Note: the PDK is modified. The flow below ran on IHP SG13G2 with a modified .lib file, in which the cells' delays, pin capacitances and power were randomly rescaled. The results are therefore not those of the original IHP SG13G2. The other PDK files (.lef, .gds, wire RC) are unchanged.

<file path="src/rtl/cache_meta_pkg.sv">
// Shared types and constants for the cache tag store: flush FSM states,
// replacement policy selectors and the victim metadata packing helper.
package cache_meta_pkg;

   typedef enum logic [1:0] {StIdle, StScan, StWb, StDone} flush_state_e;

   localparam int unsigned REPL_PLRU = 0;
   localparam int unsigned REPL_RR   = 1;

   typedef struct packed {
      logic valid;
      logic dirty;
   } victim_meta_t;

   // Read-only caches never report a dirty victim.
   function automatic victim_meta_t pack_victim(input logic valid, input logic dirty,
                                                input logic read_only);
      victim_meta_t m;
      m.valid = valid;
      m.dirty = dirty & ~read_only;
      return m;
   endfunction

endpackage

</file>
<file path="src/rtl/plru_tree.sv">
// Per-set tree-PLRU state. Node n has children 2n+1 (lower ways) and 2n+2;
// a node bit of 0 points the victim search toward the lower half.
module plru_tree #(
   parameter int unsigned NUM_SETS = 4,
   parameter int unsigned ASSOC    = 4,
   localparam int unsigned SET_W   = $clog2(NUM_SETS),
   localparam int unsigned WAY_W   = (ASSOC > 1) ? $clog2(ASSOC) : 1
) (
   input  logic             clk,
   input  logic             reset,
   input  logic             touch_a_en,
   input  logic [SET_W-1:0] touch_a_set,
   input  logic [WAY_W-1:0] touch_a_way,
   input  logic             touch_b_en,
   input  logic [SET_W-1:0] touch_b_set,
   input  logic [WAY_W-1:0] touch_b_way,
   input  logic [SET_W-1:0] query_set,
   output logic [WAY_W-1:0] victim_way
);

   localparam int unsigned LEVELS = $clog2(ASSOC);
   localparam int unsigned NODES  = (ASSOC > 1) ? ASSOC - 1 : 1;

   logic [NODES-1:0] bits_q [NUM_SETS];
   logic [NODES-1:0] bits_d [NUM_SETS];

   function automatic logic [NODES-1:0] touch(input logic [NODES-1:0] b,
                                              input logic [WAY_W-1:0] way);
      logic [NODES-1:0] r;
      int unsigned      node;
      logic             dir;
      r    = b;
      node = 0;
      for (int l = 0; l < int'(LEVELS); l++) begin
         dir     = way[int'(LEVELS) - 1 - l];
         r[node] = ~dir;
         node    = 2 * node + 1 + 32'(dir);
      end
      return r;
   endfunction

   function automatic logic [WAY_W-1:0] victim_of(input logic [NODES-1:0] b);
      logic [WAY_W-1:0] w;
      int unsigned      node;
      w    = '0;
      node = 0;
      for (int l = 0; l < int'(LEVELS); l++) begin
         w    = (w << 1) | WAY_W'(b[node]);
         node = 2 * node + 1 + 32'(b[node]);
      end
      return w;
   endfunction

   // Install is applied after the lookup touch so it has the final say.
   always_comb begin
      bits_d = bits_q;
      if (touch_a_en) bits_d[touch_a_set] = touch(bits_d[touch_a_set], touch_a_way);
      if (touch_b_en) bits_d[touch_b_set] = touch(bits_d[touch_b_set], touch_b_way);
   end

   always_ff @(posedge clk) begin
      if (reset) begin
         for (int s = 0; s < int'(NUM_SETS); s++) bits_q[s] <= '0;
      end else begin
         bits_q <= bits_d;
      end
   end

   assign victim_way = victim_of(bits_q[query_set]);

endmodule

</file>
<file path="src/rtl/cache_tag_store.sv">
// Tag/valid/dirty metadata for an N-way set-associative cache with registered
// lookup, victim selection and a write-back flush walker.
module cache_tag_store import cache_meta_pkg::*; #(
   parameter int unsigned NUM_SETS    = 4,
   parameter int unsigned ASSOC       = 4,
   parameter int unsigned TAG_SIZE    = 30,
   parameter bit          READ_ONLY   = 1'b0,
   parameter int unsigned REPL_POLICY = REPL_PLRU,
   localparam int unsigned SET_W      = $clog2(NUM_SETS),
   localparam int unsigned WAY_W      = (ASSOC > 1) ? $clog2(ASSOC) : 1
) (
   input  logic                clk,
   input  logic                reset,
   input  logic                lookup_valid,
   output logic                lookup_ready,
   input  logic [SET_W-1:0]    lookup_set,
   input  logic [TAG_SIZE-1:0] lookup_tag,
   input  logic                lookup_touch,
   output logic                rsp_valid,
   output logic                rsp_hit,
   output logic [WAY_W-1:0]    rsp_way,
   output logic [WAY_W-1:0]    rsp_victim_way,
   output logic                rsp_victim_valid,
   output logic                rsp_victim_dirty,
   output logic [TAG_SIZE-1:0] rsp_victim_tag,
   input  logic                install_en,
   input  logic [SET_W-1:0]    install_set,
   input  logic [WAY_W-1:0]    install_way,
   input  logic [TAG_SIZE-1:0] install_tag,
   input  logic                install_dirty,
   input  logic                mark_dirty_en,
   input  logic [SET_W-1:0]    mark_dirty_set,
   input  logic [WAY_W-1:0]    mark_dirty_way,
   input  logic                flush_req,
   output logic                busy,
   output logic                wb_valid,
   input  logic                wb_ready,
   output logic [SET_W-1:0]    wb_set,
   output logic [WAY_W-1:0]    wb_way,
   output logic [TAG_SIZE-1:0] wb_tag,
   output logic                flush_done
);

   localparam int unsigned ENTRIES = NUM_SETS * ASSOC;
   localparam int unsigned ENT_W   = $clog2(ENTRIES);
   localparam int unsigned WAY_SH  = $clog2(ASSOC);

   function automatic logic [ENT_W-1:0] ent_idx(input logic [SET_W-1:0] s,
                                                input logic [WAY_W-1:0] w);
      return ENT_W'(s) * ENT_W'(ASSOC) + ENT_W'(w);
   endfunction

   logic [TAG_SIZE-1:0] tag_q [ENTRIES];
   logic [ENTRIES-1:0]  valid_q, dirty_q;

   flush_state_e        state_q;
   logic [ENT_W-1:0]    idx_q;
   logic                busy_q, wb_valid_q, flush_done_q;
   logic [SET_W-1:0]    wb_set_q;
   logic [WAY_W-1:0]    wb_way_q;
   logic [TAG_SIZE-1:0] wb_tag_q;

   logic                rsp_valid_q, rsp_hit_q, rsp_victim_valid_q, rsp_victim_dirty_q;
   logic [WAY_W-1:0]    rsp_way_q, rsp_victim_way_q;
   logic [TAG_SIZE-1:0] rsp_victim_tag_q;

   logic                accept, upd_ok, any_invalid;
   logic [ASSOC-1:0]    hit_vec, set_valid;
   logic [WAY_W-1:0]    hit_way, inv_way, policy_way, victim_way;
   logic [ENT_W-1:0]    victim_e, install_e, mark_e;
   victim_meta_t        victim_meta;

   assign accept    = lookup_valid && !busy_q;
   assign upd_ok    = !busy_q;
   assign install_e = ent_idx(install_set, install_way);
   assign mark_e    = ent_idx(mark_dirty_set, mark_dirty_way);

   always_comb begin
      hit_vec     = '0;
      set_valid   = '0;
      hit_way     = '0;
      inv_way     = '0;
      any_invalid = 1'b0;
      for (int w = 0; w < int'(ASSOC); w++) begin
         set_valid[w] = valid_q[ent_idx(lookup_set, WAY_W'(w))];
         hit_vec[w]   = set_valid[w] && (tag_q[ent_idx(lookup_set, WAY_W'(w))] == lookup_tag);
         if (hit_vec[w]) hit_way = WAY_W'(w);
      end
      // Descending scan so the lowest invalid way is the one that sticks.
      for (int w = int'(ASSOC) - 1; w >= 0; w--) begin
         if (!set_valid[w]) begin
            any_invalid = 1'b1;
            inv_way     = WAY_W'(w);
         end
      end
   end

   assign victim_way  = any_invalid ? inv_way : policy_way;
   assign victim_e    = ent_idx(lookup_set, victim_way);
   assign victim_meta = pack_victim(valid_q[victim_e], dirty_q[victim_e], READ_ONLY);

   generate
      if (REPL_POLICY == REPL_PLRU) begin : g_plru
         plru_tree #(
            .NUM_SETS (NUM_SETS),
            .ASSOC    (ASSOC)
         ) u_plru (
            .clk         (clk),
            .reset       (reset),
            .touch_a_en  (accept && lookup_touch && (|hit_vec)),
            .touch_a_set (lookup_set),
            .touch_a_way (hit_way),
            .touch_b_en  (install_en && upd_ok),
            .touch_b_set (install_set),
            .touch_b_way (install_way),
            .query_set   (lookup_set),
            .victim_way  (policy_way)
         );
      end else begin : g_rr
         logic [WAY_W-1:0] rr_q [NUM_SETS];
         always_ff @(posedge clk) begin
            if (reset) begin
               for (int s = 0; s < int'(NUM_SETS); s++) rr_q[s] <= '0;
            end else if (install_en && upd_ok && (install_way == rr_q[install_set])) begin
               rr_q[install_set] <= (rr_q[install_set] == WAY_W'(ASSOC - 1)) ? '0
                                    : rr_q[install_set] + 1'b1;
            end
         end
         assign policy_way = rr_q[lookup_set];
      end
   endgenerate

   always_ff @(posedge clk) begin
      if (reset) begin
         rsp_valid_q        <= 1'b0;
         rsp_hit_q          <= 1'b0;
         rsp_way_q          <= '0;
         rsp_victim_way_q   <= '0;
         rsp_victim_valid_q <= 1'b0;
         rsp_victim_dirty_q <= 1'b0;
         rsp_victim_tag_q   <= '0;
      end else begin
         rsp_valid_q <= accept;
         if (accept) begin
            rsp_hit_q          <= |hit_vec;
            rsp_way_q          <= hit_way;
            rsp_victim_way_q   <= victim_way;
            rsp_victim_valid_q <= victim_meta.valid;
            rsp_victim_dirty_q <= victim_meta.dirty;
            rsp_victim_tag_q   <= tag_q[victim_e];
         end
      end
   end

   always_ff @(posedge clk) begin
      if (install_en && upd_ok) tag_q[install_e] <= install_tag;
   end

   always_ff @(posedge clk) begin
      if (reset) begin
         state_q      <= StIdle;
         idx_q        <= '0;
         valid_q      <= '0;
         dirty_q      <= '0;
         busy_q       <= 1'b0;
         wb_valid_q   <= 1'b0;
         flush_done_q <= 1'b0;
         wb_set_q     <= '0;
         wb_way_q     <= '0;
         wb_tag_q     <= '0;
      end else begin
         flush_done_q <= 1'b0;
         unique case (state_q)
            StIdle: begin
               // mark_dirty first so a colliding install overrides it.
               if (mark_dirty_en && !READ_ONLY && valid_q[mark_e]) dirty_q[mark_e] <= 1'b1;
               if (install_en) begin
                  valid_q[install_e] <= 1'b1;
                  dirty_q[install_e] <= install_dirty & !READ_ONLY;
               end
               if (flush_req) begin
                  state_q <= StScan;
                  idx_q   <= '0;
                  busy_q  <= 1'b1;
               end
            end
            StScan: begin
               if (valid_q[idx_q] && dirty_q[idx_q]) begin
                  state_q    <= StWb;
                  wb_valid_q <= 1'b1;
                  wb_set_q   <= SET_W'(idx_q >> WAY_SH);
                  wb_way_q   <= WAY_W'(idx_q & ENT_W'(ASSOC - 1));
                  wb_tag_q   <= tag_q[idx_q];
               end else begin
                  valid_q[idx_q] <= 1'b0;
                  dirty_q[idx_q] <= 1'b0;
                  if (idx_q == ENT_W'(ENTRIES - 1)) begin
                     state_q      <= StDone;
                     flush_done_q <= 1'b1;
                  end else begin
                     idx_q <= idx_q + 1'b1;
                  end
               end
            end
            StWb: begin
               if (wb_ready) begin
                  valid_q[idx_q] <= 1'b0;
                  dirty_q[idx_q] <= 1'b0;
                  wb_valid_q     <= 1'b0;
                  if (idx_q == ENT_W'(ENTRIES - 1)) begin
                     state_q      <= StDone;
                     flush_done_q <= 1'b1;
                  end else begin
                     state_q <= StScan;
                     idx_q   <= idx_q + 1'b1;
                  end
               end
            end
            StDone: begin
               state_q <= StIdle;
               busy_q  <= 1'b0;
            end
            default: state_q <= StIdle;
         endcase
      end
   end

   a_one_hit: assert property (@(posedge clk) disable iff (reset) accept |-> $onehot0(hit_vec));

   assign lookup_ready     = !busy_q;
   assign busy             = busy_q;
   assign rsp_valid        = rsp_valid_q;
   assign rsp_hit          = rsp_hit_q;
   assign rsp_way          = rsp_way_q;
   assign rsp_victim_way   = rsp_victim_way_q;
   assign rsp_victim_valid = rsp_victim_valid_q;
   assign rsp_victim_dirty = rsp_victim_dirty_q;
   assign rsp_victim_tag   = rsp_victim_tag_q;
   assign wb_valid         = wb_valid_q;
   assign wb_set           = wb_set_q;
   assign wb_way           = wb_way_q;
   assign wb_tag           = wb_tag_q;
   assign flush_done       = flush_done_q;

endmodule

</file>
<file path="config.mk">
export PLATFORM = ihp-sg13g2
export DESIGN_NAME = cache_tag_store
export DESIGN_NICKNAME = d
export VERILOG_FILES = /design/src/rtl/cache_meta_pkg.sv /design/src/rtl/plru_tree.sv /design/src/rtl/cache_tag_store.sv
export SDC_FILE = /design/constraint.sdc
export NUM_CORES = 1
export LEC_CHECK = 0
export BUFFER_PORTS_ARGS = -buffer_cell sg13g2_buf_2
export CORE_ASPECT_RATIO = 1.5
export CORE_MARGIN = 17
export CORE_UTILIZATION = 63
export CTS_CLUSTER_SIZE = 7
export DETAILED_ROUTE_END_ITERATION = 8
export GPL_TIMING_DRIVEN = 0
export LIB_FILES = /design/modified/sg13g2_stdcell_typ_1p20V_25C.lib
export PLACE_DENSITY = 0.79
export SLEW_MARGIN = 20
export SYNTH_ARGS = -nofsm -noshare
export SYNTH_HDL_FRONTEND = slang
export SYNTH_SLANG_ARGS = --single-unit
</file>
<file path="constraint.sdc">
create_clock -name clk -period 2.8 [get_ports clk]
set_input_delay 0.56 -clock clk [delete_from_list [all_inputs] [get_ports clk]]
set_output_delay 0.56 -clock clk [all_outputs]
set_load 0.01 [all_outputs]
</file>
<file path="ihp-sg13g2_excerpts/config.mk">
# Some lines of ihp-sg13g2/config.mk
# The design's config.mk overrides what is set with ?=.
export DONT_USE_CELLS += \
sg13g2_lgcp_1 \
sg13g2_sighold \
sg13g2_slgcp_1 \
sg13g2_dfrbp_2
export CORE_MARGIN ?= 17.5
export PLACE_DENSITY ?= 0.65
export MIN_ROUTING_LAYER    ?= Metal2
export MAX_ROUTING_LAYER    ?= Metal5
</file>
<file path="ihp-sg13g2_excerpts/tech.lef">
# Some lines of ihp-sg13g2/lef/sg13g2_tech.lef
LAYER Metal2
  TYPE ROUTING ;
  DIRECTION VERTICAL ;
  PITCH 0.48 ;
  WIDTH 0.20 ;
END Metal2
LAYER Metal3
  TYPE ROUTING ;
  DIRECTION HORIZONTAL ;
  PITCH 0.42 ;
  WIDTH 0.20 ;
END Metal3
LAYER Metal4
  TYPE ROUTING ;
  DIRECTION VERTICAL ;
  PITCH 0.48 ;
  WIDTH 0.20 ;
END Metal4
LAYER Metal5
  TYPE ROUTING ;
  DIRECTION HORIZONTAL ;
  PITCH 0.42 ;
  WIDTH 0.20 ;
END Metal5
# Some lines of ihp-sg13g2/lef/sg13g2_stdcell.lef
SITE CoreSite
  CLASS CORE ;
  SIZE 0.48 BY 3.78 ;
END CoreSite
</file>
<file path="ihp-sg13g2_excerpts/setRC.tcl">
# Some lines of ihp-sg13g2/setRC.tcl
# Resistance in kohm and capacitance in pF, per um of wire. Final timing uses extracted values instead.
set_layer_rc -layer Metal2 -resistance 2.53519E-03 -capacitance 1.69121E-04
set_layer_rc -layer Metal3 -resistance 1.54329E-03 -capacitance 1.82832E-04
set_layer_rc -layer Metal4 -resistance 6.31424E-04 -capacitance 1.66454E-04
set_layer_rc -layer Metal5 -resistance 6.84051E-04 -capacitance 8.57431E-05
set_wire_rc -signal -resistance 2.07259E-03 -capacitance 1.73072E-04
set_wire_rc -clock -resistance 2.48603E-03 -capacitance 1.44812E-04
</file>
<file path="ihp-sg13g2_excerpts/modified/cells.lib">
/* Modified .lib (not the original IHP SG13G2 values) */
/* An excerpt, not the whole library; the values are the modified ones that the flow read. It holds,
   for a selection of cell families, the type with the most total area after synthesis. It also
   covers part of the worst setup path after layout. Delay tables are given for some arcs of that
   path, cut to the rows and columns near its slews and loads. Where several tables fit an arc's
   edges, the slowest sets its delay; tables that set no delay on this path are left out. Further
   tables are examples, with their first few index points only. Other cells, attributes and tables
   are omitted. */
/* /design/modified/sg13g2_stdcell_typ_1p20V_25C.lib (modified) */
library (sg13g2_stdcell_typ_1p20V_25C) {
  delay_model : table_lookup;
  capacitive_load_unit (1,pf);
  leakage_power_unit : "1pW";
  time_unit : "1ns";
  voltage_unit : "1V";
  nom_voltage : 1.2;
  power_lut_template (POWER_7x7ds1) {
    variable_1 : input_transition_time;
    variable_2 : total_output_net_capacitance;
  }
  lu_table_template (TIMING_DELAY_7x7ds1) {
    variable_1 : input_net_transition;
    variable_2 : total_output_net_capacitance;
  }
  power_lut_template (passive_POWER_7x1ds1) {
    variable_1 : input_transition_time;
  }
  cell (sg13g2_a21oi_1) {
    area : 9.072;
    cell_leakage_power : 164.847;
    pin (Y) {
      direction : "output";
      function : "!((A1*A2)+B1)";
    }
    pin (A1) {
      direction : "input";
      capacitance : 0.00343587;
    }
    pin (A2) {
      direction : "input";
      capacitance : 0.00347642;
    }
    pin (B1) {
      direction : "input";
      capacitance : 0.00328125;
    }
  }
  cell (sg13g2_a221oi_1) {
    area : 14.5152;
    pin (Y) {
      direction : "output";
      function : "!((A1*A2)+(B1*B2)+C1)";
      timing () {
        related_pin : "A1";
        timing_sense : negative_unate;
        timing_type : combinational;
        when : "(A2 * B1 * !B2 * !C1)";
        cell_rise (TIMING_DELAY_7x7ds1) {
          index_1 ("0.0186, 0.0966");
          index_2 ("0.001, 0.0234");
          values ( \
            "0.120673, 0.347305", \
            "0.152705, 0.381714" \
          );
        }
      }
    }
    pin (A1) {
      direction : "input";
      capacitance : 0.00338187;
    }
    pin (A2) {
      direction : "input";
      capacitance : 0.00342282;
    }
    pin (B1) {
      direction : "input";
      capacitance : 0.00333396;
    }
    pin (B2) {
      direction : "input";
      capacitance : 0.00344347;
    }
    pin (C1) {
      direction : "input";
      capacitance : 0.00325573;
    }
  }
  cell (sg13g2_and2_1) {
    area : 9.072;
    cell_leakage_power : 134.858;
    pin (X) {
      direction : "output";
      function : "(A*B)";
      timing () {
        related_pin : "A";
        timing_sense : positive_unate;
        timing_type : combinational;
        cell_rise (TIMING_DELAY_7x7ds1) {
          index_1 ("0.0186, 0.0966, 0.174");
          index_2 ("0.001, 0.0234, 0.039");
          values ( \
            "0.0457453, 0.0932066, 0.123362", \
            "0.0679562, 0.116089, 0.146192", \
            "0.0825316, 0.131235, 0.161493" \
          );
        }
      }
    }
    pin (A) {
      direction : "input";
      capacitance : 0.00223745;
    }
    pin (B) {
      direction : "input";
      capacitance : 0.00223179;
    }
  }
  cell (sg13g2_buf_1) {
    area : 7.2576;
    cell_leakage_power : 165.475;
    pin (X) {
      direction : "output";
      function : "A";
      internal_power () {
        related_pin : "A";
        rise_power (POWER_7x7ds1) {
          index_1 ("0.0186, 0.0966, 0.174");
          index_2 ("0.001, 0.0234");
          values ( \
            "0.00611443, 0.00655313", \
            "0.00582406, 0.00618365", \
            "0.00586471, 0.0061285" \
          );
        }
      }
    }
    pin (A) {
      direction : "input";
      capacitance : 0.00239919;
    }
  }
  cell (sg13g2_buf_8) {
    area : 23.5872;
    pin (X) {
      direction : "output";
      function : "A";
      timing () {
        related_pin : "A";
        timing_sense : positive_unate;
        timing_type : combinational;
        cell_rise (TIMING_DELAY_7x7ds1) {
          index_1 ("0.0186, 0.0966, 0.174, 0.3294");
          index_2 ("0.001, 0.1872");
          values ( \
            "0.0374332, 0.0862364", \
            "0.0627646, 0.112356", \
            "0.0792449, 0.130152", \
            "0.103075, 0.156972" \
          );
        }
      }
    }
    pin (A) {
      direction : "input";
      capacitance : 0.00907973;
    }
  }
  cell (sg13g2_dfrbpq_1) {
    area : 48.9888;
    cell_leakage_power : 617.724;
    pin (Q) {
      direction : "output";
      function : "IQ";
      timing () {
        related_pin : "CLK";
        timing_sense : non_unate;
        timing_type : rising_edge;
        cell_rise (TIMING_DELAY_7x7ds1) {
          index_1 ("0.0186, 0.0966");
          index_2 ("0.001, 0.0234");
          values ( \
            "0.162564, 0.230418", \
            "0.201638, 0.27009" \
          );
        }
      }
    }
    pin (CLK) {
      direction : "input";
      capacitance : 0.00254811;
      internal_power () {
        rise_power (passive_POWER_7x1ds1) {
          index_1 ("0.0186, 0.0966");
          values ( \
            "0.00850604, 0.00820859" \
          );
        }
      }
    }
    pin (D) {
      direction : "input";
      capacitance : 0.00130605;
    }
    pin (RESET_B) {
      direction : "input";
      capacitance : 0.00467973;
    }
    ff (IQ,IQN) {
      clear : "RESET_B'";
      clocked_on : "CLK";
      next_state : "D";
    }
  }
  cell (sg13g2_inv_1) {
    area : 5.4432;
    cell_leakage_power : 92.6147;
    pin (Y) {
      direction : "output";
      function : "!(A)";
      timing () {
        related_pin : "A";
        timing_sense : negative_unate;
        timing_type : combinational;
        cell_rise (TIMING_DELAY_7x7ds1) {
          index_1 ("0.0186, 0.0966, 0.174");
          index_2 ("0.001, 0.0234");
          values ( \
            "0.0164518, 0.0679175", \
            "0.0318667, 0.101903", \
            "0.0395674, 0.128824" \
          );
        }
      }
    }
    pin (A) {
      direction : "input";
      capacitance : 0.00266673;
    }
  }
  cell (sg13g2_mux4_1) {
    area : 38.1024;
    cell_leakage_power : 688.163;
    pin (X) {
      direction : "output";
      function : "(A0*(!S0*!S1))+(A1*(S0*!S1))+(A2*(!S0*S1))+(A3*(S0*S1))";
      timing () {
        related_pin : "S1";
        timing_sense : negative_unate;
        timing_type : combinational;
        when : "(A1 * !A3 * S0)";
        cell_fall (TIMING_DELAY_7x7ds1) {
          index_1 ("0.0966, 0.174, 0.3294");
          index_2 ("0.001, 0.0234");
          values ( \
            "0.110438, 0.172042", \
            "0.127677, 0.188634", \
            "0.150895, 0.211903" \
          );
        }
      }
      internal_power () {
        related_pin : "S1";
        rise_power (POWER_7x7ds1) {
          index_1 ("0.0186, 0.0966");
          index_2 ("0.001, 0.0234");
          values ( \
            "0.00624663, 0.00649796", \
            "0.00649309, 0.00679751" \
          );
        }
      }
    }
    pin (A0) {
      direction : "input";
      capacitance : 0.00322758;
    }
    pin (A1) {
      direction : "input";
      capacitance : 0.0032013;
    }
    pin (A2) {
      direction : "input";
      capacitance : 0.00322602;
    }
    pin (A3) {
      direction : "input";
      capacitance : 0.00329766;
    }
    pin (S0) {
      direction : "input";
      capacitance : 0.00956858;
    }
    pin (S1) {
      direction : "input";
      capacitance : 0.00582094;
    }
  }
  cell (sg13g2_nand2_1) {
    area : 7.2576;
    cell_leakage_power : 107.244;
    pin (Y) {
      direction : "output";
      function : "!(A*B)";
    }
    pin (A) {
      direction : "input";
      capacitance : 0.00300137;
    }
    pin (B) {
      direction : "input";
      capacitance : 0.00309724;
    }
  }
  cell (sg13g2_nand4_1) {
    area : 10.8864;
    pin (Y) {
      direction : "output";
      function : "!(A*B*C*D)";
      timing () {
        related_pin : "C";
        timing_sense : negative_unate;
        timing_type : combinational;
        cell_fall (TIMING_DELAY_7x7ds1) {
          index_1 ("0.0186, 0.0966, 0.174");
          index_2 ("0.001, 0.0234");
          values ( \
            "0.0855249, 0.277683", \
            "0.113227, 0.31007", \
            "0.132584, 0.338224" \
          );
        }
      }
    }
    pin (A) {
      direction : "input";
      capacitance : 0.00298587;
    }
    pin (B) {
      direction : "input";
      capacitance : 0.00313075;
    }
    pin (C) {
      direction : "input";
      capacitance : 0.00315023;
    }
    pin (D) {
      direction : "input";
      capacitance : 0.00311931;
    }
  }
  cell (sg13g2_nor2_1) {
    area : 7.2576;
    cell_leakage_power : 99.5082;
    pin (Y) {
      direction : "output";
      function : "!(A+B)";
    }
    pin (A) {
      direction : "input";
      capacitance : 0.00343597;
    }
    pin (B) {
      direction : "input";
      capacitance : 0.00329854;
    }
  }
  cell (sg13g2_nor4_2) {
    area : 21.7728;
    pin (Y) {
      direction : "output";
      function : "!(A+B+C+D)";
      timing () {
        related_pin : "C";
        timing_sense : negative_unate;
        timing_type : combinational;
        cell_rise (TIMING_DELAY_7x7ds1) {
          index_1 ("0.0966, 0.174");
          index_2 ("0.001, 0.0468");
          values ( \
            "0.120923, 0.41226", \
            "0.137634, 0.437763" \
          );
        }
      }
    }
    pin (A) {
      direction : "input";
      capacitance : 0.00650753;
    }
    pin (B) {
      direction : "input";
      capacitance : 0.00646039;
    }
    pin (C) {
      direction : "input";
      capacitance : 0.00640943;
    }
    pin (D) {
      direction : "input";
      capacitance : 0.00625339;
    }
  }
  cell (sg13g2_o21ai_1) {
    area : 9.072;
    cell_leakage_power : 145.636;
    pin (Y) {
      direction : "output";
      function : "!((A1+A2)*B1)";
      timing () {
        related_pin : "A1";
        timing_sense : negative_unate;
        timing_type : combinational;
        cell_rise (TIMING_DELAY_7x7ds1) {
          index_1 ("0.0186, 0.0966, 0.174");
          index_2 ("0.001, 0.0234");
          values ( \
            "0.0755309, 0.252699", \
            "0.107744, 0.289316", \
            "0.128689, 0.320654" \
          );
        }
      }
    }
    pin (A1) {
      direction : "input";
      capacitance : 0.0030344;
    }
    pin (A2) {
      direction : "input";
      capacitance : 0.00300654;
    }
    pin (B1) {
      direction : "input";
      capacitance : 0.00288867;
    }
  }
  cell (sg13g2_or2_1) {
    area : 9.072;
    cell_leakage_power : 136.725;
    pin (X) {
      direction : "output";
      function : "(A+B)";
      timing () {
        related_pin : "A";
        timing_sense : positive_unate;
        timing_type : combinational;
        cell_rise (TIMING_DELAY_7x7ds1) {
          index_1 ("0.0186, 0.0966, 0.174");
          index_2 ("0.001, 0.0234");
          values ( \
            "0.0377657, 0.0819685", \
            "0.0626654, 0.107219", \
            "0.078723, 0.123859" \
          );
        }
      }
    }
    pin (A) {
      direction : "input";
      capacitance : 0.0021725;
    }
    pin (B) {
      direction : "input";
      capacitance : 0.00202147;
    }
  }
  cell (sg13g2_tiehi) {
    area : 7.2576;
    cell_leakage_power : 62.7114;
    pin (L_HI) {
      direction : "output";
      function : "1";
    }
  }
  cell (sg13g2_xnor2_1) {
    area : 14.5152;
    cell_leakage_power : 216.191;
    pin (Y) {
      direction : "output";
      function : "!(A^B)";
      timing () {
        related_pin : "A";
        timing_sense : non_unate;
        timing_type : combinational;
        cell_rise (TIMING_DELAY_7x7ds1) {
          index_1 ("0.0186, 0.0966");
          index_2 ("0.001, 0.0234");
          values ( \
            "0.0456927, 0.156589", \
            "0.0688278, 0.18361" \
          );
        }
      }
    }
    pin (A) {
      direction : "input";
      capacitance : 0.00764563;
    }
    pin (B) {
      direction : "input";
      capacitance : 0.0069201;
    }
  }
}
</file>
Results with the modified .lib:
* Word-level counts from Yosys, hierarchy flattened
Memory sizes are Yosys's and may differ from the RTL's. A register that Yosys moved wholly into a read port is not among the register bits. Cells that the tools add are included.
Cells by class: $add $sub $neg 10, $lt $le $gt $ge 20, equality and inequality tests 14, muxes and demuxes 92, bitwise gates (word level) 12, reductions and logical operators 30
Operators by type and width (count):
- $mux 16 | 9
- $eq 30x30->1 | 4
- $lt 32x3->1 const B | 3
- $pmux 16 s3 | 2
- $ge 32x1->1 const B | 2
- $lt 4x5->1 const B | 8
- $and 16x16->16 | 2
- $bmux 1 s4 | 8
- $or 16x16->16 | 2
- $mux 1 | 28
- $bwmux 12 | 2
- $mux 12 | 2
- $mux 2 | 12
- $mux 3 | 6
- $logic_and 1x1->1 | 17
- $bwmux 16 | 1
- $mux 4 | 4
- $not 16->16 | 1
- $add 4x2->4 | 3
- $bmux 3 s2 | 2
- $demux 1 s4 | 3
- $demux 3 s2 | 2
- $ge 4x1->1 const B | 3
- $pmux 4 s3 | 1
- other kinds (26) | 51
Storage, ports and cells: bits in registers 65, RAM bits 480, input port bits 79, output and inout bits 76, word-level logic and storage cells 198, memories kept 1
Memories:
- tag_q | words 16, width 30, rd ports 6, clocked after Yosys merged registers in 2, wr ports 1, RTL line cache_tag_store.sv:53 | logic [TAG_SIZE-1:0] tag_q [ENTRIES];

* Longest topological paths before layout
depth after elaboration 21, depth in mapped cells 18, mapped depth without buffers 10

* Hierarchy
A second synthesis with hierarchy kept.
Unflattened totals: cell total of the unflattened synthesis 2968, area total of the unflattened synthesis 64966.5 um^2
Modules (own cells, without submodules):
- cache_tag_store | instances 1, cells each 2816, area each 62845.6 um^2, seq. area each 29050.4 um^2
- plru_tree | instances 1, cells each 152, area each 2120.9 um^2, seq. area each 587.9 um^2

* Worst setup path before layout
No wires, ideal clock.
kind input to register, from input lookup_set[0], to register g_plru.u_plru.bits_q[2] (netlist bit), setup time 0.123 ns, data arrival time 2.182 ns, required time 2.677 ns, path slack 0.495 ns, cell stages on the path 13, buffers on the path 4, path through buf_16 -> buf_16 -> buf_16 -> mux4_1 -> xnor2_1 -> nand4_1 -> nor4_2 -> nand4_1 -> buf_4 -> a221oi_1 -> a21oi_1 -> a221oi_1 -> a21o_1
On the way: longest elaborated chain between the ends 20, elaborated cells between the ends (all ways) 50, those cells by class 4 x add/sub; 4 x order compare; 4 x eq/ne; 27 x mux; 2 x bitwise; 8 x reduce/logical; 1 x memory
Ends and longest elaborated chain:
- start, declared | RTL line cache_tag_store.sv:16 | input logic [SET_W-1:0] lookup_set,
- $add 4x2->4 | RTL line cache_tag_store.sv:50 | return ENT_W'(s) * ENT_W'(ASSOC) + ENT_W'(w);
- $mem_v2 16x30 or $bmux 1 s4 (tied branches)
- $eq 30x30->1 or $mux 1 (tied branches) | RTL line cache_tag_store.sv:86, cache_tag_store.sv:85
- $logic_and 1x1->1 | RTL line cache_tag_store.sv:86 | hit_vec[w] = set_valid[w] && (tag_q[ent_idx(lookup_set, WAY_W'(w))] == lookup_tag);
- $mux 2 (2 in a row) | RTL line cache_tag_store.sv:87 | if (hit_vec[w]) hit_way = WAY_W'(w);
- $add 1x1->2 | RTL line plru_tree.sv:37 | node = 2 * node + 1 + 32'(dir);
- $ge 32x1->1 (implied by the code) or $lt 32x3->1 (tied branches) | RTL line plru_tree.sv:36 | r[node] = ~dir;
- $logic_and 1x1->1 (implied by the code) | RTL line plru_tree.sv:36
- [2 not listed]
- $bwmux 3 | RTL line plru_tree.sv:36
- $bwmux 12 | RTL line plru_tree.sv:57 | if (touch_a_en) bits_d[touch_a_set] = touch(bits_d[touch_a_set], touch_a_way);
- $mux 12 * | RTL line plru_tree.sv:57
- $bmux 3 s2 | RTL line plru_tree.sv:58 | if (touch_b_en) bits_d[touch_b_set] = touch(bits_d[touch_b_set], touch_b_way);
- $mux 3 (implied by the code) (2 in a row) | RTL line plru_tree.sv:58
- $bwmux 3 | RTL line plru_tree.sv:36
- $bwmux 12 | RTL line plru_tree.sv:58
- $mux 12 * | RTL line plru_tree.sv:58
- end signal, assigned | RTL line plru_tree.sv:65 | bits_q <= bits_d;
- end, declared | RTL line plru_tree.sv:24 | logic [NODES-1:0] bits_q [NUM_SETS];
Every way passes the cells marked *; elsewhere a longest branch is shown, timed or not. The select of a mux whose other input is x is not followed. A chain may end at the register's enable or synchronous reset.

* Worst setup path in the final report
Ends and elaborated chain as after synthesis.

* Use of the excerpt's cells after synthesis
Cells by type:
- dfrbpq_1 | count 605, area 29638.2 um^2
- mux4_1 | count 394, area 15012.3 um^2
- buf_1 | count 336, area 2438.6 um^2
- nand2_1 | count 261, area 1894.2 um^2
- a21oi_1 | count 184, area 1669.2 um^2
- xnor2_1 | count 90, area 1306.4 um^2
- o21ai_1 | count 93, area 843.7 um^2
- nor2_1 | count 80, area 580.6 um^2
- nand4_1 | count 37, area 402.8 um^2
- buf_8 | count 13, area 306.6 um^2
- inv_1 | count 50, area 272.2 um^2
- a221oi_1 | count 18, area 261.3 um^2
- and2_1 | count 26, area 235.9 um^2
- or2_1 | count 24, area 217.7 um^2
- nor4_2 | count 3, area 65.3 um^2
- tiehi | count 1, area 7.3 um^2
- other types (19) | count 878, area 14149.7 um^2
- total | count 3093, area 69302.0 um^2

* Slew, load and delay along the final worst setup path
With extracted wires. A load is pins plus wire; the timer also models wire resistance, so a delay can differ from the table's value at that load.
Start of the path: kind input to register, arrival at the input port 0.5600 ns
Arcs:
- buf_16 | timing arc A -> X, edges rise -> rise, input wire delay 0.0002 ns, input transition 0.0004 ns, fanout 7, load capacitance 0.1484 pF, arc delay 0.0464 ns
- buf_16 | timing arc A -> X, edges rise -> rise, input wire delay 0.0078 ns, input transition 0.0362 ns, fanout 3, load capacitance 0.0336 pF, arc delay 0.0475 ns
- buf_4 | timing arc A -> X, edges rise -> rise, input wire delay 0.0003 ns, input transition 0.0153 ns, fanout 8, load capacitance 0.1813 pF, arc delay 0.1339 ns
- buf_16 | timing arc A -> X, edges rise -> rise, input wire delay 0.0011 ns, input transition 0.1286 ns, fanout 3, load capacitance 0.0538 pF, arc delay 0.0764 ns
- buf_4 | timing arc A -> X, edges rise -> rise, input wire delay 0.0003 ns, input transition 0.0212 ns, fanout 8, load capacitance 0.1377 pF, arc delay 0.1156 ns
- buf_8 | timing arc A -> X, edges rise -> rise, input wire delay 0.0007 ns, input transition 0.0998 ns, fanout 3, load capacitance 0.0604 pF, arc delay 0.0782 ns
- buf_4 | timing arc A -> X, edges rise -> rise, input wire delay 0.0009 ns, input transition 0.0299 ns, fanout 8, load capacitance 0.2131 pF, arc delay 0.1503 ns
- mux4_1 | timing arc S1 -> X, edges rise -> fall, input wire delay 0.0007 ns, input transition 0.1507 ns, fanout 1, load capacitance 0.0086 pF, arc delay 0.1431 ns
- xnor2_1 | timing arc A -> Y, edges fall -> rise, input wire delay 0.0001 ns, input transition 0.0436 ns, fanout 1, load capacitance 0.0056 pF, arc delay 0.0763 ns
- buf_2 | timing arc A -> X, edges rise -> rise, input wire delay 0.0000 ns, input transition 0.0754 ns, fanout 2, load capacitance 0.0270 pF, arc delay 0.0823 ns
- nand4_1 | timing arc C -> Y, edges rise -> fall, input wire delay 0.0012 ns, input transition 0.0439 ns, fanout 1, load capacitance 0.0090 pF, arc delay 0.1640 ns
- nor4_2 | timing arc C -> Y, edges fall -> rise, input wire delay 0.0001 ns, input transition 0.1523 ns, fanout 2, load capacitance 0.0124 pF, arc delay 0.2068 ns
- nand4_1 | timing arc D -> Y, edges rise -> fall, input wire delay 0.0002 ns, input transition 0.1776 ns, fanout 1, load capacitance 0.0049 pF, arc delay 0.1723 ns
- buf_4 | timing arc A -> X, edges fall -> fall, input wire delay 0.0000 ns, input transition 0.1062 ns, fanout 8, load capacitance 0.0380 pF, arc delay 0.0860 ns
- a221oi_1 | timing arc A2 -> Y, edges fall -> rise, input wire delay 0.0009 ns, input transition 0.0299 ns, fanout 1, load capacitance 0.0066 pF, arc delay 0.1952 ns
- buf_2 | timing arc A -> X, edges rise -> rise, input wire delay 0.0001 ns, input transition 0.1739 ns, fanout 2, load capacitance 0.0253 pF, arc delay 0.1043 ns
- a21oi_1 | timing arc A2 -> Y, edges rise -> fall, input wire delay 0.0009 ns, input transition 0.0435 ns, fanout 1, load capacitance 0.0062 pF, arc delay 0.0851 ns
- a221oi_1 | timing arc A1 -> Y, edges fall -> rise, input wire delay 0.0001 ns, input transition 0.0665 ns, fanout 2, load capacitance 0.0114 pF, arc delay 0.2459 ns
- a21o_1 | timing arc A2 -> X, edges rise -> rise, input wire delay 0.0002 ns, input transition 0.2311 ns, fanout 1, load capacitance 0.0055 pF, arc delay 0.1924 ns
At the end point: data arrival time 2.9778 ns, required time 2.8970 ns, path slack -0.0809 ns

Results with the modified .lib:
==> results.sh <==
export IMPL_status="finished, violations left"
export IMPL_violations="max-fanout violations, negative setup slack"
export IMPL_grt_pass1_wl_mm=316
export IMPL_post_route_period_util=1.03
export IMPL_p_comb_frac=0.196
export IMPL_clk_path_buf_depth=3
export IMPL_path_cells="buf_16 > buf_16 > buf_4 > buf_16 > buf_4 > buf_8 > buf_4 > mux4_1 > xnor2_1 > buf_2 > nand4_1 > nor4_2 > nand4_1 > buf_4 > a221oi_1 > buf_2 > a21oi_1 > a221oi_1 > a21o_1"
export IMPL_grt_total_usage=0.223
export IMPL_io_buffers=86
export IMPL_drv_fanout=1
export IMPL_finalWorstSetupSlack_ns=-0.0809
export IMPL_io_pins=155
export IMPL_drive_gt1_frac=0.0905
export IMPL_core_area_um2=108000
export IMPL_holdCritPathClass="reg2reg"
export IMPL_mostFrequentLayoutCells="605 x dfrbpq_1, 605 x tiehi, 589 x mux2_1"
export IMPL_insertion_delay_ns=0.23
export IMPL_gp_congestion=0.740
export IMPL_pwr_share_clk=0.344
export IMPL_power_density_nw_per_um2=322
export IMPL_syn_avg_cell_area_um2=22.4
export IMPL_clockRootBuffer="buf_16"
export IMPL_min_to="wb_tag[3]"
export IMPL_initial_core_util=0.640
export IMPL_drcViolationCount=0
export IMPL_firstDrtPassIters=9
export IMPL_path_class="in2reg"
export IMPL_clkSinkCount=605
export IMPL_switching_share=0.265
export IMPL_yosysWarningCount=1
export IMPL_dr_total_vias=34000
export IMPL_skew_ns=0.00972
export IMPL_cts_clk_slew_worst_paths_ns=0.02
export IMPL_crit_top_cell="buf_4"
export IMPL_worstReg2RegEnd="valid_q[10]"
export IMPL_arrival_ns=2.98
export IMPL_tns_ns=-0.188
export IMPL_wire_per_inst_um=56.5
export IMPL_antenna_left=0
export IMPL_p_total_mw=26.6
export IMPL_die_h_um=440
export IMPL_worstHoldStart="wb_tag[3]"
export IMPL_synthFlopType="dfrbpq_1"
export IMPL_drtIter0Drc=4739
export IMPL_final_cells=4188
export IMPL_crit_slowest_cell="a221oi_1"
export IMPL_nWellTaps=0
export IMPL_antenna_found_initial=0
export IMPL_dp_hpwl_mm=188
export IMPL_finalHoldViolCount=0
export IMPL_area_growth_pct=19.2
export IMPL_power_leakage_nw=2760
export IMPL_end_kind="flop"
export IMPL_grt_max_degree=17
export IMPL_dieArea_um2=134000
export IMPL_antenna_cells=0
export IMPL_p_seq_frac=0.460
export IMPL_cpPeakStageDelay_ns=0.25
export IMPL_path_max_fanout=8
export IMPL_post_synth_num_cell_types=35
export IMPL_r2r_setup_slack_ns=0.33
export IMPL_hold_ws_ns=0.315
export IMPL_cp_start_kind="primary input"
export IMPL_maxSlewHeadroom=0.805
export IMPL_p_int_mw=19.5
export IMPL_reg2regPathDepth=17
export IMPL_drv_slew=0
export IMPL_die_x_um=305
export IMPL_drt_total_wl_mm=236
export IMPL_ir_drop_mv=5.35
export IMPL_synthesis_area_um2=69300
export IMPL_yosysSeqAreaShare=0.428
export IMPL_tightest_slew_ns=0.488
export IMPL_cts_made_buffers=104
export IMPL_power_switching_mw=7.04
export IMPL_setup_viol=5
export IMPL_nets=4259
export IMPL_fp_row_count=106
export IMPL_vias_per_cell=8.12
export IMPL_max_cap_violations=0
export IMPL_crit_required_ns=2.90
export IMPL_period_needed_ns=2.88
export IMPL_min_path_cells=2
export IMPL_timing_rr_start="idx_q[3]"
export IMPL_netlist_instances=3093
export IMPL_cts_htree_levels=4
export IMPL_cts_tree="built"
export IMPL_fmax_mhz=347
export IMPL_ys_ff_latch=605
export IMPL_grt_pass1_vias=31600
export IMPL_dp_cells=4017
export IMPL_grt_overflow=0
-- worst max-delay path by stage --
stage                              end          start  slack [ns]
3_3_place_gp        rsp_victim_tag[11]  lookup_set[1]       -0.42
2_1_floorplan  g_plru.u_plru.bits_q[2]  lookup_set[0]        0.50
3_5_place_dp        rsp_victim_tag[29]  lookup_set[0]       -2.13
5_1_grt        g_plru.u_plru.bits_q[8]  lookup_set[0]       -0.03
6_report       g_plru.u_plru.bits_q[2]  lookup_set[0]       -0.08
4_1_cts        g_plru.u_plru.bits_q[2]  lookup_set[1]       0.001
-- through the flow --
step / util / setup WS, ns / instance area, um^2
final: 0.763 / -0.0809 / 82600
after global placement: 0.688 / -0.415 / 74500
after detailed placement: 0.703 / -2.13 / 76200
after CTS: 0.759 / 0.00134 / 82200
after floorplan: - / 0.495 / 73700
after global routing: 0.763 / -0.0273 / 82600
-- worst max-delay path, delay by kind of cell --
family	cells	cell delay, ns
AOI/OAI and AO/OA	4	0.73
and+or+nand+nor	3	0.54
xor gates and xnor gates	1	0.08
muxes	1	0.14
buffers and inverters	10	0.93
-- registers in the layout, summed over array words and instances, names as in the netlist, 2 cells and up --
register / count
dirty_q: 16
g_plru.u_plru.bits_q: 12
idx_q: 4
rsp_victim_tag: 30
rsp_victim_way: 2
rsp_way: 2
state_q: 2
tag_q: 480
valid_q: 16
wb_set: 2
wb_tag: 30
wb_way: 2
-- what timing repair did --
action	in CTS	in global routing
endpoints found under the setup margin	49	38
pin swaps	14	26
gates cloned	0	0
gates resized for setup	143	37
setup buffers	40	21
hold buffers	0	0
-- kinds of logic after synthesis --
logic type	after synthesis	synth area share
mux	983	0.371
simple gates	609	0.0750
flops	605	0.428
buf+inv	455	0.0579
compound gates	345	0.0486
xor+xnor	95	0.0199
other cells	1	0.000105
-- layer usage --
| layer | GRT usage | wire [um] | up-vias |
|---|---|---|---|
| Metal1 | - | - | 14000 |
| Metal3 | 0.304 | 89500 | 3548 |
| Metal2 | 0.488 | 92900 | 16000 |
| Metal5 | 0.00786 | 4520 | - |
| Metal4 | 0.121 | 49500 | 482 |
-- cell usage after synthesis (8+ instances only) --
| cell type | number | area (um^2) |
|---|---|---|
| a21o_1 | 28 | 356 |
| a21oi_1 | 184 | 1670 |
| a221oi_1 | 18 | 261 |
| a22oi_1 | 22 | 239 |
| and2_1 | 26 | 236 |
| and4_1 | 10 | 145 |
| buf_1 | 336 | 2440 |
| buf_16 | 12 | 544 |
| buf_2 | 32 | 290 |
| buf_4 | 10 | 145 |
| buf_8 | 13 | 307 |
| dfrbpq_1 | 605 | 29600 |
| inv_1 | 50 | 272 |
| mux2_1 | 589 | 10700 |
| mux4_1 | 394 | 15000 |
| nand2_1 | 261 | 1890 |
| nand2b_1 | 30 | 272 |
| nand3_1 | 40 | 363 |
| nand3b_1 | 8 | 102 |
| nand4_1 | 37 | 403 |
| nor2_1 | 80 | 581 |
| nor2b_1 | 14 | 127 |
| nor3_1 | 41 | 372 |
| nor4_1 | 20 | 218 |
| o21ai_1 | 93 | 844 |
| or2_1 | 24 | 218 |
| xnor2_1 | 90 | 1310 |
-- power by group through the flow --
stage	clock network, mW	logic [mW]	registers, mW
2_1_floorplan	0	3.36	11.6
3_3_place_gp	0	4.58	12.0
3_5_place_dp	0	4.78	12.2
4_1_cts	9.04	4.89	12.1
5_1_grt	9.37	5.34	12.3
6_report	9.15	5.20	12.2
-- final cells by class --
type / count / area (um^2)
Clock buffer: 113 / 5130
Inverter: 52 / 287
Multi-Input combinational cell: 2032 / 35700
Fill cell: 4075 / 25700
Sequential cell: 605 / 29600
Tie cell: 605 / 4390
Timing Repair Buffer: 377 / 3640
Buffer: 403 / 3810
Clock inverter: 1 / 10.9
Power figures use the tool's default switching activity.
